[src/rtl/airi5c_ram_arb_pkg.sv]
// Shared constants and types for the two-requester RAM port arbiter.
// Requester ids double as grant indices and as the low bit of the lock owner code.
package airi5c_ram_arb_pkg;

  localparam logic REQ_IMEM = 1'b0;
  localparam logic REQ_DMEM = 1'b1;

  typedef enum logic [1:0] {
    LOCK_IMEM = 2'd0,
    LOCK_DMEM = 2'd1,
    LOCK_NONE = 2'd2
  } lockOwnerE;

  localparam int unsigned DEFAULT_NWORDS       = 65536;
  localparam int unsigned DEFAULT_ADDR_SHIFT   = 5;
  localparam int unsigned DEFAULT_LOCK_TIMEOUT = 16;

  function automatic lockOwnerE lockOf(input logic id);
    return id ? LOCK_DMEM : LOCK_IMEM;
  endfunction

endpackage

[src/rtl/airi5c_rr_picker.sv]
// Two-way round-robin grant; a held lock restricts eligibility to its owner.
module airi5c_rr_picker (
  input  logic       enable_i,
  input  logic [1:0] valid_i,
  input  logic       rrPtr_i,
  input  logic       lockValid_i,
  input  logic       lockId_i,
  output logic [1:0] grant_o
);

  always_comb begin
    grant_o = 2'b00;
    if (enable_i) begin
      if (lockValid_i) begin
        grant_o[lockId_i] = valid_i[lockId_i];
      end else if (&valid_i) begin
        grant_o[rrPtr_i] = 1'b1;
      end else begin
        grant_o = valid_i;
      end
    end
  end

endmodule

[src/rtl/airi5c_ram_arbiter.sv]
// Shares one RAM port between instruction fetch (m0) and data (m1) requesters,
// tracking the one-cycle read latency, round-robin fairness and atomic locks.
module airi5c_ram_arbiter
  import airi5c_ram_arb_pkg::*;
#(
  parameter int unsigned NWORDS       = DEFAULT_NWORDS,
  parameter int unsigned ADDR_SHIFT   = DEFAULT_ADDR_SHIFT,
  parameter int unsigned LOCK_TIMEOUT = DEFAULT_LOCK_TIMEOUT
) (
  input  logic        clk,
  input  logic        reset,
  input  logic        m0_req_valid,
  output logic        m0_req_ready,
  input  logic [31:0] m0_req_addr,
  input  logic [3:0]  m0_req_wstrb,
  input  logic [31:0] m0_req_wdata,
  input  logic        m0_req_lock,
  output logic        m0_rsp_valid,
  output logic [31:0] m0_rsp_rdata,
  output logic        m0_rsp_err,
  input  logic        m1_req_valid,
  output logic        m1_req_ready,
  input  logic [31:0] m1_req_addr,
  input  logic [3:0]  m1_req_wstrb,
  input  logic [31:0] m1_req_wdata,
  input  logic        m1_req_lock,
  output logic        m1_rsp_valid,
  output logic [31:0] m1_rsp_rdata,
  output logic        m1_rsp_err,
  output logic        lock_abort,
  output logic        ram_en,
  output logic [3:0]  ram_we,
  output logic [31:0] ram_addr,
  output logic [31:0] ram_di,
  input  logic [31:0] ram_do
);

  localparam logic [7:0] TIMEOUT_LAST = 8'(LOCK_TIMEOUT - 1);

  lockOwnerE   lockOwner_q, lockOwner_d;
  logic        rrPtr_q, rrPtr_d;
  logic [7:0]  idleCnt_q, idleCnt_d;
  logic        pendValid_q, pendId_q, pendErr_q;

  logic [1:0]  reqValid, grant;
  logic        handshake, grantId, inRange, lockValid, ownerValid, lockAbort, rspLive;
  logic        selLock;
  logic [31:0] selAddr, selWdata, wordIdx;
  logic [3:0]  selWstrb;
  logic [1:0]  unusedAddrBits;

  assign reqValid  = {m1_req_valid, m0_req_valid};
  assign lockValid = (lockOwner_q != LOCK_NONE);

  // Grants are suppressed while reset is held so nothing reaches the RAM.
  airi5c_rr_picker u_picker (
    .enable_i    (!reset),
    .valid_i     (reqValid),
    .rrPtr_i     (rrPtr_q),
    .lockValid_i (lockValid),
    .lockId_i    (lockOwner_q[0]),
    .grant_o     (grant)
  );

  assign m0_req_ready = grant[0];
  assign m1_req_ready = grant[1];
  assign handshake    = |grant;
  assign grantId      = grant[1];

  assign selAddr        = grantId ? m1_req_addr  : m0_req_addr;
  assign selWdata       = grantId ? m1_req_wdata : m0_req_wdata;
  assign selWstrb       = grantId ? m1_req_wstrb : m0_req_wstrb;
  assign selLock        = grantId ? m1_req_lock  : m0_req_lock;
  assign unusedAddrBits = selAddr[1:0];

  assign wordIdx  = {2'b00, selAddr[31:2]};
  assign inRange  = (wordIdx < NWORDS);
  assign ram_en   = handshake & inRange;
  assign ram_we   = ram_en ? selWstrb : 4'b0000;
  assign ram_addr = wordIdx << ADDR_SHIFT;
  assign ram_di   = selWdata;

  // An owner raising valid on the deadline cycle is granted instead of aborted.
  assign ownerValid = reqValid[lockOwner_q[0]];
  assign lockAbort  = !reset & lockValid & !ownerValid & (idleCnt_q == TIMEOUT_LAST);
  assign lock_abort = lockAbort;

  always_comb begin
    rrPtr_d     = rrPtr_q;
    lockOwner_d = lockOwner_q;
    idleCnt_d   = idleCnt_q;
    if (handshake) begin
      rrPtr_d     = ~grantId;
      lockOwner_d = selLock ? lockOf(grantId) : LOCK_NONE;
      idleCnt_d   = 8'd0;
    end else if (lockAbort) begin
      lockOwner_d = LOCK_NONE;
      idleCnt_d   = 8'd0;
    end else if (lockValid) begin
      idleCnt_d   = idleCnt_q + 8'd1;
    end
  end

  always_ff @(posedge clk) begin
    if (reset) begin
      rrPtr_q     <= REQ_IMEM;
      lockOwner_q <= LOCK_NONE;
      idleCnt_q   <= 8'd0;
      pendValid_q <= 1'b0;
      pendId_q    <= REQ_IMEM;
      pendErr_q   <= 1'b0;
    end else begin
      rrPtr_q     <= rrPtr_d;
      lockOwner_q <= lockOwner_d;
      idleCnt_q   <= idleCnt_d;
      pendValid_q <= handshake;
      pendId_q    <= grantId;
      pendErr_q   <= !inRange;
    end
  end

  assign rspLive      = pendValid_q & !reset;
  assign m0_rsp_valid = rspLive & (pendId_q == REQ_IMEM);
  assign m1_rsp_valid = rspLive & (pendId_q == REQ_DMEM);
  assign m0_rsp_err   = m0_rsp_valid & pendErr_q;
  assign m1_rsp_err   = m1_rsp_valid & pendErr_q;
  assign m0_rsp_rdata = (m0_rsp_valid & !pendErr_q) ? ram_do : 32'h0;
  assign m1_rsp_rdata = (m1_rsp_valid & !pendErr_q) ? ram_do : 32'h0;

endmodule

[config.mk]
export PLATFORM = asap7
export DESIGN_NAME = airi5c_ram_arbiter
export DESIGN_NICKNAME = d
export VERILOG_FILES = /design/src/rtl/airi5c_ram_arb_pkg.sv /design/src/rtl/airi5c_rr_picker.sv /design/src/rtl/airi5c_ram_arbiter.sv
export SDC_FILE = /design/constraint.sdc
export NUM_CORES = 1
export LEC_CHECK = 0
export ABC_CLOCK_PERIOD_IN_PS = 350
export BUFFER_PORTS_ARGS = -buffer_cell BUFx2_ASAP7_75t_R
export CAP_MARGIN = 25
export CORE_ASPECT_RATIO = 2
export CORE_UTILIZATION = 30
export CORNER = BC
export DETAILED_ROUTE_END_ITERATION = 10
export GPL_TIMING_DRIVEN = 0
export HOLD_SLACK_MARGIN = 10.0
export PLACE_DENSITY = 0.78
export SLEW_MARGIN = 20
export SYNTH_ARGS = -nofsm -noshare
export SYNTH_HDL_FRONTEND = slang
export SYNTH_SLANG_ARGS = --single-unit
[constraint.sdc]
# times in ps, capacitances in fF
create_clock -name clk -period 350 [get_ports clk]
set_clock_uncertainty 5 [all_clocks]
set_input_delay 70 -clock clk [delete_from_list [all_inputs] [get_ports clk]]
set_output_delay 70 -clock clk [all_outputs]
set_load 10 [all_outputs]
== Word level (Yosys, flattened, before mapping) ==
Index checks and enable logic that the tools add are counted.
Operators by class
  add/sub/neg operators: 1
  $lt $le $gt $ge: 5
  equal/unequal tests: 2
  mux-type cells: 20
  bitwise logic cells: 14
  reductions and logical operators: 10
Operators with widths (number)
  32-bit 2-to-1 mux: 4
  30-bit by 17-bit less-than comparator with 1-bit output, second input constant: 1
  2-bit 2-to-1 mux: 6
  1-bit AND: 11
  8-bit by 1-bit adder with 8-bit output, second input constant: 1
  8-bit by 4-bit == test with 1-bit output, second input constant: 1
  4-bit 2-to-1 mux: 2
  1-bit 2-to-1 mux: 6
  1-bit logical NOT: 4
  1-bit by 2-bit less-than comparator with 1-bit output, second input constant: 2
  4-bit OR reduction: 1
  2-bit AND: 1
  1-bit demux with 1-bit select: 2
  1-bit greater-or-equal comparator, second input constant: 2
  1-bit logical AND: 2
  2-bit inequality test, second input constant: 1
  1-bit inverter: 2
  2-bit AND reduction: 1
  2-bit nonzero test: 1
  2-bit OR reduction: 1
Storage, ports and cells
  bits in registers: 14
  input port bits: 174
  output and inout port bits: 140
  logic and storage cells: 58

== Longest topological paths before layout ==
Gate-level depths: netlist of run 1.
  depth in word-level cells: 11
  gate-level depth with buffers: 9
  depth with buffers taken out: 5

== Hierarchy ==
Synthesis of run 1 repeated with hierarchy kept, for this count alone.
Unflattened totals
  cell total of the unflattened synthesis: 326
  area, all modules: 31.478 sq um
Modules (own cells, without submodules)
  airi5c_ram_arbiter: times used 1, cells each 319, area each 30.749 sq um, sequential area each 4.082 sq um
  airi5c_rr_picker: times used 1, cells each 7, area each 0.729 sq um, sequential area each 0.000 sq um

== Worst setup path before layout of run 1 ==
OpenSTA, ideal clock, no wires.
  path type: input-to-output
  start: input port m0_req_valid
  end: output port ram_addr[21]
  arrival: 209.2 ps
  data required time: 275.0 ps
  path slack: 65.8 ps
  cell stages on the path: 7
  path buffers: 2
  cells stage by stage: AND3x1 > OR4x1 > BUFx6f > INVx4 > BUFx4f > AND2x2 > AO21x1
Between the ends
  word-level cells in the longest chain between the ends: 6
  elaborated cells on any way between the ends: 8
  those cells by class: 6 x mux; 1 x bitwise; 1 x reduce/logical
RTL lines
  start, declared: RTL line airi5c_ram_arbiter.sv:12  | input logic m0_req_valid,
  1-bit 2-to-1 mux (not written as such) (2 in series): RTL line airi5c_rr_picker.sv:15  | grant_o[lockId_i] = valid_i[lockId_i];
  2-bit AND (no source line)
  2-bit 2-to-1 mux (*): RTL line airi5c_rr_picker.sv:14  | if (lockValid_i) begin
  2-bit 2-to-1 mux (*): RTL line airi5c_rr_picker.sv:13  | if (enable_i) begin
  net m1_req_ready: RTL line airi5c_ram_arbiter.sv:22  | output logic m1_req_ready,
  32-bit 2-to-1 mux (*): RTL line airi5c_ram_arbiter.sv:70  | assign selAddr = grantId ? m1_req_addr : m0_req_addr;
  end, declared: RTL line airi5c_ram_arbiter.sv:33  | output logic [31:0] ram_addr,
The timed path passes the listed nets; every way through them passes the cells marked *. The select of a mux whose other input is x is not followed.

== Final worst setup path of run 1 ==
  start: register lockOwner_q[0]
  end: output port ram_addr[29]
Between the ends
  word-level cells in the longest chain between the ends: 8
  elaborated cells on any way between the ends: 12
  those cells by class: 2 x order compare; 1 x eq/ne; 7 x mux; 1 x bitwise; 1 x reduce/logical
RTL lines
  start, declared: RTL line airi5c_ram_arbiter.sv:40  | lockOwnerE lockOwner_q, lockOwner_d;
  start signal, assigned: RTL line airi5c_ram_arbiter.sv:114  | lockOwner_q <= lockOwner_d;
  1-bit by 2-bit less-than comparator with 1-bit output (not written as such) / 1-bit greater-or-equal comparator (equally long branches): RTL line airi5c_rr_picker.sv:15
  1-bit logical AND (not written as such): RTL line airi5c_rr_picker.sv:15
  1-bit 2-to-1 mux (not written as such): RTL line airi5c_rr_picker.sv:15
  1-bit demux with 1-bit select: RTL line airi5c_rr_picker.sv:15
  2-bit AND (no source line)
  2-bit 2-to-1 mux (*): RTL line airi5c_rr_picker.sv:14
  2-bit 2-to-1 mux (*): RTL line airi5c_rr_picker.sv:13
  32-bit 2-to-1 mux (*): RTL line airi5c_ram_arbiter.sv:70
Every way passes the cells marked *; elsewhere a longest branch is shown, timed or not. The select of a mux whose other input is x is not followed.

==> reports/qor.csv, run 1 <==
stage,metric,value,unit
run_status,status,"finished, final reports clean",
drt,final wirelength,1470,µm
run,Max-cap violations,0,
critical_path,CP peak stage delay,38,ps
synthesis,mapped cell area,33.6,µm²
synthesis,post-synth top area cell,AND3x1,
cts,clk slew on worst S/H paths,14,ps
synthesis,synth warn,1,
synthesis,register area share after synthesis,12.2,%
critical_path,CP top delay family,buffers and inverters,
critical_path,critical path's slowest cell,DFFHQNx1,
global_routing,M3 Track Usage GR,21.4,%
timing,RSZ-0062 raised after global routing,no,
power_and_ir_drop,VDD IR max,0.00163,V
timing,period utilisation layout,93.3,%
global_routing,vias in the first global route,4523,
critical_path,"critical path, cell by cell",BUFx6f -> AND2x4 -> OR4x1 -> BUFx6f -> INVx4 -> BUFx12f -> BUFx12f -> AND2x2 -> AO21x2 -> BUFx2,
critical_path,startpoint types,register,
floorplan,height of the die,17.0,µm
power_and_ir_drop,Switching Fraction,49.9,%
cts,Clock Path Buffers,2,
layout,Layout area overhead,77.0,%
layout,share of cells above drive strength 1,72.0,%
critical_path,end point of the critical path,ram_addr[29],
drt,Pre-antenna DRT Iters,4,
min_path,Hold Crit Class,input port to register,
timing,"Setup violations, final",0,
global_routing,first-pass GRT wire length,2130,µm
synthesis,fraction of registers with async set/reset,0,%
critical_path,Worst Path Arrival,252,ps
synthesis,post-synth top area share,18.0,%
place,DP HPWL,1310,µm
layout,area occupied by multi-input gates,24.9,µm²
floorplan,std cell rows,55,
power_and_ir_drop,Power Internal,0.193,mW
critical_path,crit path kind,register to output port,
layout,ANT cells,0,
timing,worst-margin pin slew,44.7,ps
critical_path,CP Max Fanout,10,
synthesis,Syn Inst Count,324,
place,Port Buffer Count,304,
cts,TritonCTS clock tree,done,
timing,max-slew violation count,0,
global_routing,GRT overflow,0,
timing,TNS Setup,0,ps
critical_path,R2R depth,8,
synthesis,post-synthesis sequential element count,14,
timing,f_max,3060,MHz
timing,Fin. Hold Viols,0,
drt,Residual DRC,0,
power_and_ir_drop,Comb pwr share,73.1,%
power_and_ir_drop,clock network fraction of total power,10.1,%
drt,routed length per instance,1.97,µm
cts,CTS Buf Count,3,
floorplan,core region area,111,µm²
layout,fin nets,811,
synthesis,Mapped Avg Cell Area,0.104,µm²
layout,register area,4.08,µm²
cts,Clock Sinks,14,
critical_path,critical path depth in cells,10,
floorplan,die width,9.48,µm
cts,clk root buf,BUFx4,
global_routing,GRT Max-Usage Layer,M3,
critical_path,Crit path buffers/inverters,6,
layout,Fill cells,631,
synthesis,"Top FF cell, synth",DFFHQNx1,
power_and_ir_drop,final total power,0.385,mW
synthesis,Yosys cell types,36,
power_and_ir_drop,Flop pwr share,16.8,%
global_routing,M2 Use GR,18.8,%
power_and_ir_drop,Cell Pwr Density,6470,nW/µm²
critical_path,reg2reg setup slack,159,ps
drt,total number of vias,4420,
place,Place WS,35.3,ps
floorplan,Starting Density,30.3,%
cts,CTS Hold Bufs,0,
cts,Post-CTS Setup Bufs,0,
global_routing,gr usage total,10.1,%
power_and_ir_drop,Sw Pwr,0.192,mW
drt,vias per cell,5.93,
critical_path,Critical Path Start,lockOwner_q[0]$_SDFFE_PP0P_,
synthesis,ranking of synthesized cells by area,"AND3x1 18%, AND2x2 16%, DFFHQNx1 12%",
drt,initial DRC count,50,
timing,Relative slew margins,86.0,%
timing,setup slack after layout,23.3,ps
critical_path,required time worst endpoint,275,ps
critical_path,CP endpoint kind,output port,
cts,H-Tree Depth,1,
global_routing,M4 Usage GRT,4.72,%
floorplan,io pins,314,
critical_path,worst flop-to-flop path endpoint,pendErr_q$_SDFF_PP0_,
cts,Skew-Pair Late Insertion Delay,37,ps
power_and_ir_drop,LEAKAGE,38.8,nW
place,GP Congestion,0.590,
cts,Post-CTS Resized,0,
timing,minimum clock period,327,ps
global_routing,largest net degree at the start of global routing,11,
drt,Detail Route Antenna Nets,0,
floorplan,die area,161,µm²
critical_path,FF-to-FF Start,lockOwner_q[0]$_SDFFE_PP0P_,
-- power by group through the flow --
stage	logic (mW)	registers (mW)	clock network [mW]
finish	0.281	0.0646	0.0387
global placement	0.280	0.0665	0
floorplan	0.194	0.0663	0
CTS	0.282	0.0647	0.0391
global route	0.288	0.0647	0.0402
detailed placement	0.282	0.0666	0
-- metrics by stage --
step                cells  area [µm²]  hold WS [ps]  util (%)
detailed placement    742        59.1          49.3      53.4
CTS                   745        59.4          39.6      53.7
floorplan             328        33.8          46.6         -
global placement      742        59.1          49.2      53.4
finish                745        59.4          39.6      53.7
global route          745        59.4          39.8      53.7
-- cell usage in the layout (no fill, tap or decap), drive strengths merged --
cell	instances
AO31	2
NAND3	1
INV	18
OA211	3
AND5	1
XNOR2	2
BUF	344
NOR3	3
OA21	6
AND3	69
AO21	62
DFFHQN	14
AOI22	1
AND2	63
OR5	1
AO32	1
AOI211	2
OR3	1
AOI21	1
OR2	2
OR4	12
OA31	1
NAND2	8
AO22	4
AND4	5
AO211	2
NOR2	1
TIELO	5
-- cell usage after synthesis (2+ instances only) --
library cell	count
AO21x1	32
OA211x2	3
XNOR2x2	2
BUFx6f	2
DFFHQNx1	14
INVx1	17
AO211x2	2
AND3x1	69
NAND2x1	8
BUFx2	28
AO22x1	4
OA21x2	6
OR2x2	2
AO31x2	2
AO21x2	30
AND2x2	62
BUFx3	2
AND4x1	5
BUFx12f	4
NOR3x1	2
AOI211x1	2
OR4x1	12
-- layer usage --
| layer | part of all wire (%) | vias to the layer above | wire length [µm] |
|---|---|---|---|
| M6 | 0 | 0 | 0 |
| M1 | - | 1748 | - |
| M4 | 16 | 165 | 236 |
| M5 | 9.5 | 0 | 139 |
| M3 | 46 | 428 | 677 |
| M2 | 28 | 2079 | 412 |
| M7 | 0 | - | 0 |
-- worst min-delay path by stage --
stage / slack, ps / end / depth (start not counted) / startpoint
2_1_floorplan: 47 / idleCnt_q[3]$_SDFFE_PP0P_ / 2 / idleCnt_q[3]$_SDFFE_PP0P_
3_3_place_gp: 49 / idleCnt_q[3]$_SDFFE_PP0P_ / 2 / idleCnt_q[3]$_SDFFE_PP0P_
3_5_place_dp: 49 / idleCnt_q[3]$_SDFFE_PP0P_ / 2 / idleCnt_q[3]$_SDFFE_PP0P_
4_1_cts: 40 / pendValid_q$_SDFF_PP0_ / 2 / reset
5_1_grt: 40 / pendValid_q$_SDFF_PP0_ / 2 / reset
6_report: 40 / pendValid_q$_SDFF_PP0_ / 2 / reset
-- sequential cells by signal, summed over array words and instances, names as in the netlist --
name and flops:
pendValid_q 1, idleCnt_q 8, lockOwner_q 2, pendId_q 1, rrPtr_q 1, pendErr_q 1
-- logic make-up (layout without fill, tap and decap cells) --
family                    after synthesis  in the layout  synth area share, %
AOI/OAI and AO/OA                      85             85                 27.5
xor gates and xnor gates                2              2                0.955
buffers and inverters                  55            362                 13.4
DFF                                    14             14                 12.2
other                                   1              5                0.130
and+or+nand+nor                       167            167                 45.9
-- cell type report --
type,instances,share of cell area (%)
Clock buffer,3,0.515
Sequential cell,14,6.87
Timing Repair Buffer,304,37.3
Tap cell,110,5.40
Buffer,37,6.18
Inverter,18,1.40
Multi-Input combinational cell,254,42.0
Tie cell,5,0.368
Note: power is estimated with default switching activity, not from simulation.
==> inputs of run 2 (changes only) <==
ABC_AREA = 1   (was unset)
PLACE_DENSITY = 0.75   (was 0.78)
==> run 2 against run 1 <==
Area after synthesis grew 9.6%. Hold slack gained 2.8 ps. Critical path depth grew 1.
==> reports/qor.csv, run 2 <==
stage,metric,value,unit
run_status,status,"finished, final reports clean",
critical_path,reg2reg setup slack,114,ps
timing,Relative slew margins,84.7,%
cts,Skew-Pair Late Insertion Delay,37,ps
critical_path,CP endpoint kind,output port,
place,Place WS,-10.1,ps
layout,ANT cells,0,
timing,minimum clock period,343,ps
floorplan,die width,9.83,µm
timing,period utilisation layout,97.9,%
critical_path,CP Max Fanout,6,
floorplan,std cell rows,57,
synthesis,"Top FF cell, synth",DFFHQNx1,
layout,"leading cell type in the layout, fill and taps excluded",BUFx2,
synthesis,most common cell in the netlist,INVx1,
drt,Residual DRC,0,
synthesis,post-synth top area share,17.1,%
timing,max-slew violation count,0,
timing,setup slack after layout,7.22,ps
synthesis,ranking of synthesized cells by area,"NOR2x1 17%, AND3x1 14%, AO21x1 12%",
global_routing,vias in the first global route,4719,
cts,clk root buf,BUFx4,
layout,fin nets,904,
synthesis,Mapped Avg Cell Area,0.0918,µm²
place,DP HPWL,1420,µm
global_routing,GRT overflow,0,
drt,Detail Route Antenna Nets,0,
timing,Fin. Hold Viols,0,
power_and_ir_drop,final total power,0.474,mW
timing,Hold WS,42.3,ps
cts,TritonCTS clock tree,done,
layout,share of cells above drive strength 1,52.9,%
layout,number of flip-flops in the largest register,8,
synthesis,synth warn,1,
synthesis,post-synth top area cell,NOR2x1,
floorplan,height of the die,17.7,µm
drt,routed length per instance,1.88,µm
min_path,Hold Crit Class,register to register,
critical_path,Worst Path Arrival,268,ps
cts,CTS Buf Count,3,
floorplan,Starting Density,30.8,%
layout,Largest regs,"idleCnt_q: 8 flops, lockOwner_q: 2 flops",
global_routing,gr usage total,10.2,%
layout,Biggest register,idleCnt_q,
global_routing,first-pass GRT wire length,2290,µm
floorplan,core region area,120,µm²
run,Max-cap violations,0,
drt,final wirelength,1580,µm
synthesis,fraction of registers with async set/reset,0,%
timing,f_max,2920,MHz
timing,RSZ-0062 raised after global routing,yes,
layout,final non-filler cell total,843,
power_and_ir_drop,Cell Pwr Density,7340,nW/µm²
place,Port Buffer Count,304,
critical_path,startpoint types,register,
layout,"commonest cells after routing, fill and taps aside","330 x BUFx2, 75 x INVx1, 72 x NOR2x1",
synthesis,Yosys cell types,26,
synthesis,post-synthesis sequential element count,14,
place,GP Congestion,0.574,
synthesis,mapped cell area,36.8,µm²
floorplan,die area,174,µm²
critical_path,crit path kind,register to output port,
place,Post-Place Cells,823,
floorplan,io pins,314,
drt,initial DRC count,35,
drt,total number of vias,4617,
timing,worst-margin pin slew,49.1,ps
synthesis,Syn Inst Count,401,
critical_path,R2R depth,11,
layout,Layout area overhead,75.6,%
power_and_ir_drop,LEAKAGE,38.6,nW
min_path,worst hold path cell count,2,
drt,Pre-antenna DRT Iters,3,
critical_path,required time worst endpoint,275,ps
cts,clk slew on worst S/H paths,14,ps
power_and_ir_drop,VDD IR max,0.00183,V
synthesis,Post-synth top cells,"76 x INVx1, 72 x NOR2x1, 60 x AND3x1",
global_routing,largest net degree at the start of global routing,11,
timing,"Setup violations, final",0,
cts,H-Tree Depth,1,
drt,vias per cell,5.48,
synthesis,register area share after synthesis,11.1,%
cts,Clock Path Buffers,2,
cts,Clock Sinks,14,
[run 2: worst max-delay path, stage by stage, from the launching register on]
cell      delay, ps
DFFHQNx1         46
INVx2             9
NAND2x1          13
OAI21x1          20
BUFx3            25
NAND3x1          12
NAND2x1          11
NAND2x1          13
NOR2x1           13
NAND3x2          26
NOR3x1           13
BUFx3            23
[run 2: layer usage]
metal | global-route usage (%) | vias to the layer above | wire length, µm
M1 | - | 1895 | -
M2 | 18.9 | 2197 | 484
M3 | 22.2 | 389 | 745
M4 | 4.87 | 136 | 223
M5 | 3.82 | 0 | 130
M6 | 0 | 0 | 0
M7 | 0 | - | 0
[run 2: metrics by stage]
stage | setup TNS, ps | area, µm² | utilization (%)
finish | 0 | 64.6 | 54.0
global route | -1.57 | 64.6 | 54.0
CTS | 0 | 63.2 | 52.8
detailed placement | -42.2 | 62.5 | 52.2
global placement | -34.7 | 62.5 | 52.2
floorplan | 0 | 37.0 | -
[run 2: kinds of logic (layout without fill, tap and decap cells)]
logic type | count (synthesis) | count (layout) | synth area share [%]
compound gates | 74 | 74 | 19.6
xor+xnor | 2 | 2 | 0.872
buf+inv | 113 | 437 | 16.7
flops | 14 | 14 | 11.1
other cells | 1 | 5 | 0.119
simple gates | 197 | 197 | 51.7
[run 2: what timing repair did]
| item | in CTS | in global routing |
|---|---|---|
| gates resized for setup | 3 | 12 |
| pin swaps | 1 | 4 |
| gates cloned | 0 | 1 |
| hold buffers | 0 | 0 |
| setup buffers | 3 | 12 |
| setup endpoints to repair | 5 | 5 |
[run 2: final timing paths]
path,start,to
hold / removal,idleCnt_q[2]$_SDFFE_PP0P_,idleCnt_q[2]$_SDFFE_PP0P_
setup / recovery,lockOwner_q[1]$_SDFFE_PP1P_,ram_we[0]
setup reg to reg,lockOwner_q[1]$_SDFFE_PP1P_,pendErr_q$_SDFF_PP0_
hold reg to reg,idleCnt_q[2]$_SDFFE_PP0P_,idleCnt_q[2]$_SDFFE_PP0P_
[run 2: layout make-up]
cell class                      count  area, µm²
Buffer                             33       2.62
Sequential cell                    14       4.10
Inverter                           80       3.59
Fill cell                         688       55.1
Clock buffer                        4      0.423
Multi-Input combinational cell    273       26.5
Tie cell                            5      0.219
Tap cell                          114       3.32
Timing Repair Buffer              320       23.8
[run 2: power by group]
group	switching [mW]	leakage, nW	internal [mW]
Combinational	0.233	36.0	0.124
Clock	0.0213	0.315	0.0274
Sequential	0.00339	2.29	0.0654
Total	0.258	38.6	0.216
==> inputs of run 3 (changes only) <==
MAX_ROUTING_LAYER = M5   (was unset)
==> run 3 against run 2 <==
Final cell count shrank 0.83%. Power shrank 1.1%. Via count shrank 1.3%. Sequential cell count is the same. Combinational power shrank 1%. Non-clock buffer count shrank 7. Cell area shrank 0.68%.
==> reports/qor.csv, run 3 (synthesized netlist as in run 2, its figures left out) <==
stage,metric,value,unit
layout,Layout area overhead,74.4,%
drt,vias per cell,5.45,
timing,period utilisation layout,97.9,%
layout,Fill cells,686,
layout,Largest regs,"idleCnt_q: 8 flops, lockOwner_q: 2 flops",
floorplan,core region area,120,µm²
layout,number of flip-flops in the largest register,8,
run,Max-cap violations,0,
drt,Detail Route Antenna Nets,0,
floorplan,Starting Density,30.8,%
timing,Fin. Hold Viols,0,
layout,share of cells above drive strength 1,52.4,%
global_routing,first-pass GRT wire length,2290,µm
critical_path,required time worst endpoint,275,ps
cts,Skew-Pair Late Insertion Delay,37,ps
drt,initial DRC count,38,
place,DP HPWL,1420,µm
timing,RSZ-0062 raised after global routing,yes,
critical_path,Worst Path Arrival,267,ps
drt,M4 wire len,211,µm
critical_path,FF-to-FF Start,lockOwner_q[0]$_SDFFE_PP0P_,
run_status,status,"finished, final reports clean",
timing,Relative slew margins,84.8,%
global_routing,largest net degree at the start of global routing,11,
layout,fin nets,897,
global_routing,vias in the first global route,4705,
drt,final wirelength,1570,µm
timing,"Setup violations, final",0,
critical_path,CP Max Fanout,6,
drt,WL M3,723,µm
min_path,Hold Crit Class,register to register,
drt,total number of vias,4557,
layout,"commonest cells after routing, fill and taps aside","329 x BUFx2, 76 x INVx1, 72 x NOR2x1",
critical_path,CP endpoint kind,output port,
drt,routed length per instance,1.88,µm
cts,Clock Sinks,14,
floorplan,die width,9.83,µm
critical_path,reg2reg setup slack,114,ps
power_and_ir_drop,LEAKAGE,38.3,nW
critical_path,crit path kind,input port to output port,
cts,clk root buf,BUFx4,
cts,Clock Path Buffers,2,
layout,ANT cells,0,
drt,top sig layer,M5,
global_routing,gr usage total,13.4,%
layout,Biggest register,idleCnt_q,
critical_path,R2R depth,10,
min_path,hold path start,idleCnt_q[2]$_SDFFE_PP0P_,
timing,minimum clock period,342,ps
floorplan,die area,174,µm²
power_and_ir_drop,final total power,0.469,mW
cts,CTS Buf Count,3,
floorplan,io pins,314,
timing,max-slew violation count,0,
place,Port Buffer Count,304,
floorplan,std cell rows,57,
timing,worst-margin pin slew,48.6,ps
cts,H-Tree Depth,1,
timing,f_max,2920,MHz
global_routing,GRT overflow,0,
critical_path,worst flop-to-flop path endpoint,idleCnt_q[6]$_SDFFE_PP0P_,
layout,Final Util,53.6,%
power_and_ir_drop,VDD IR max,0.00183,V
cts,TritonCTS clock tree,done,
min_path,worst hold path cell count,2,
cts,CTS Hold Bufs,0,
place,GP Congestion,0.651,
critical_path,startpoint types,input port,
min_path,hold path endpoint,idleCnt_q[2]$_SDFFE_PP0P_,
layout,"leading cell type in the layout, fill and taps excluded",BUFx2,
power_and_ir_drop,Cell Pwr Density,7310,nW/µm²
floorplan,height of the die,17.7,µm
layout,"Non-Filler Cell Area, Final",64.2,µm²
drt,Residual DRC,0,
cts,clk slew on worst S/H paths,14,ps
drt,Pre-antenna DRT Iters,2,
drt,DRT M2 WL,493,µm
place,Post-DP Area,62.5,µm²
[run 3: cell count changes in the layout (fill, tap and decap cells not counted)]
cell / change
INVx1: +1
BUFx2: -1
BUFx3: -9
BUFx6f: +3
INVx2: -1
[run 3: layer usage]
metal | GRT usage, % | up-vias
M7 | - | -
M4 | 4.11 | 134
M3 | 22.0 | 400
M6 | - | 0
M1 | - | 1881
M5 | 4.18 | 0
M2 | 19.6 | 2142
[run 3: worst max path at each step]
| stage | start | to | slack, ps | depth (start not counted) |
|---|---|---|---|---|
| 2_1_floorplan | reset | m0_rsp_rdata[10] | 19 | 6 |
| 3_3_place_gp | m1_req_valid | ram_we[1] | -9 | 11 |
| 3_5_place_dp | m1_req_valid | ram_we[1] | -10 | 11 |
| 4_1_cts | m1_req_valid | ram_we[1] | 0.2 | 12 |
| 5_1_grt | lockOwner_q[0]$_SDFFE_PP0P_ | ram_we[0] | -1 | 11 |
| 6_report | m1_req_valid | ram_we[0] | 8 | 12 |
[run 3: area by class of cell]
type	instances	area, µm²	share of cell area [%]
buffer	33	2.62	4.09
clock buffer	4	0.423	0.659
inverter	80	3.57	5.57
multi-input combinational	273	26.5	41.4
sequential	14	4.10	6.38
tap	114	3.32	5.18
tie	5	0.219	0.341
timing repair buffer	313	23.4	36.4
[run 3: power breakdown]
part | total (mW) | switching, mW | internal [mW]
clock network | 0.0482 | 0.0209 | 0.0274
registers | 0.0687 | 0.00320 | 0.0655
logic | 0.352 | 0.232 | 0.120
total | 0.469 | 0.256 | 0.213
[run 3: worst max-delay path, cell delays in order]
cell and delay (ps):
BUFx2 15, INVx1 12, NOR2x1 11, AOI21x1 22
NOR2x2 21, NAND2x1 13, NAND2x1 12, NAND2x2 13
NOR2x2 12, NAND3x2 24, NOR3x1 16, BUFx6f 20
[run 3: timing repair]
item | CTS | global route
cloned | 0 | 0
setup buffers | 4 | 5
pin swaps | 1 | 5
resized for setup | 2 | 16
setup endpoints to repair | 5 | 5
[run 3: stage by stage]
stage / hold slack [ps] / std cells / TNS (ps) / setup WS (ps)
finish: 42.3 / 836 / 0 / 7.51
global route: 44.2 / 836 / -3.12 / -1.21
CTS: 42.1 / 831 / 0 / 0.167
detailed placement: 40.1 / 823 / -42.9 / -10.3
global placement: 37.9 / 823 / -35.5 / -8.55
floorplan: 36.0 / 405 / 0 / 19.0
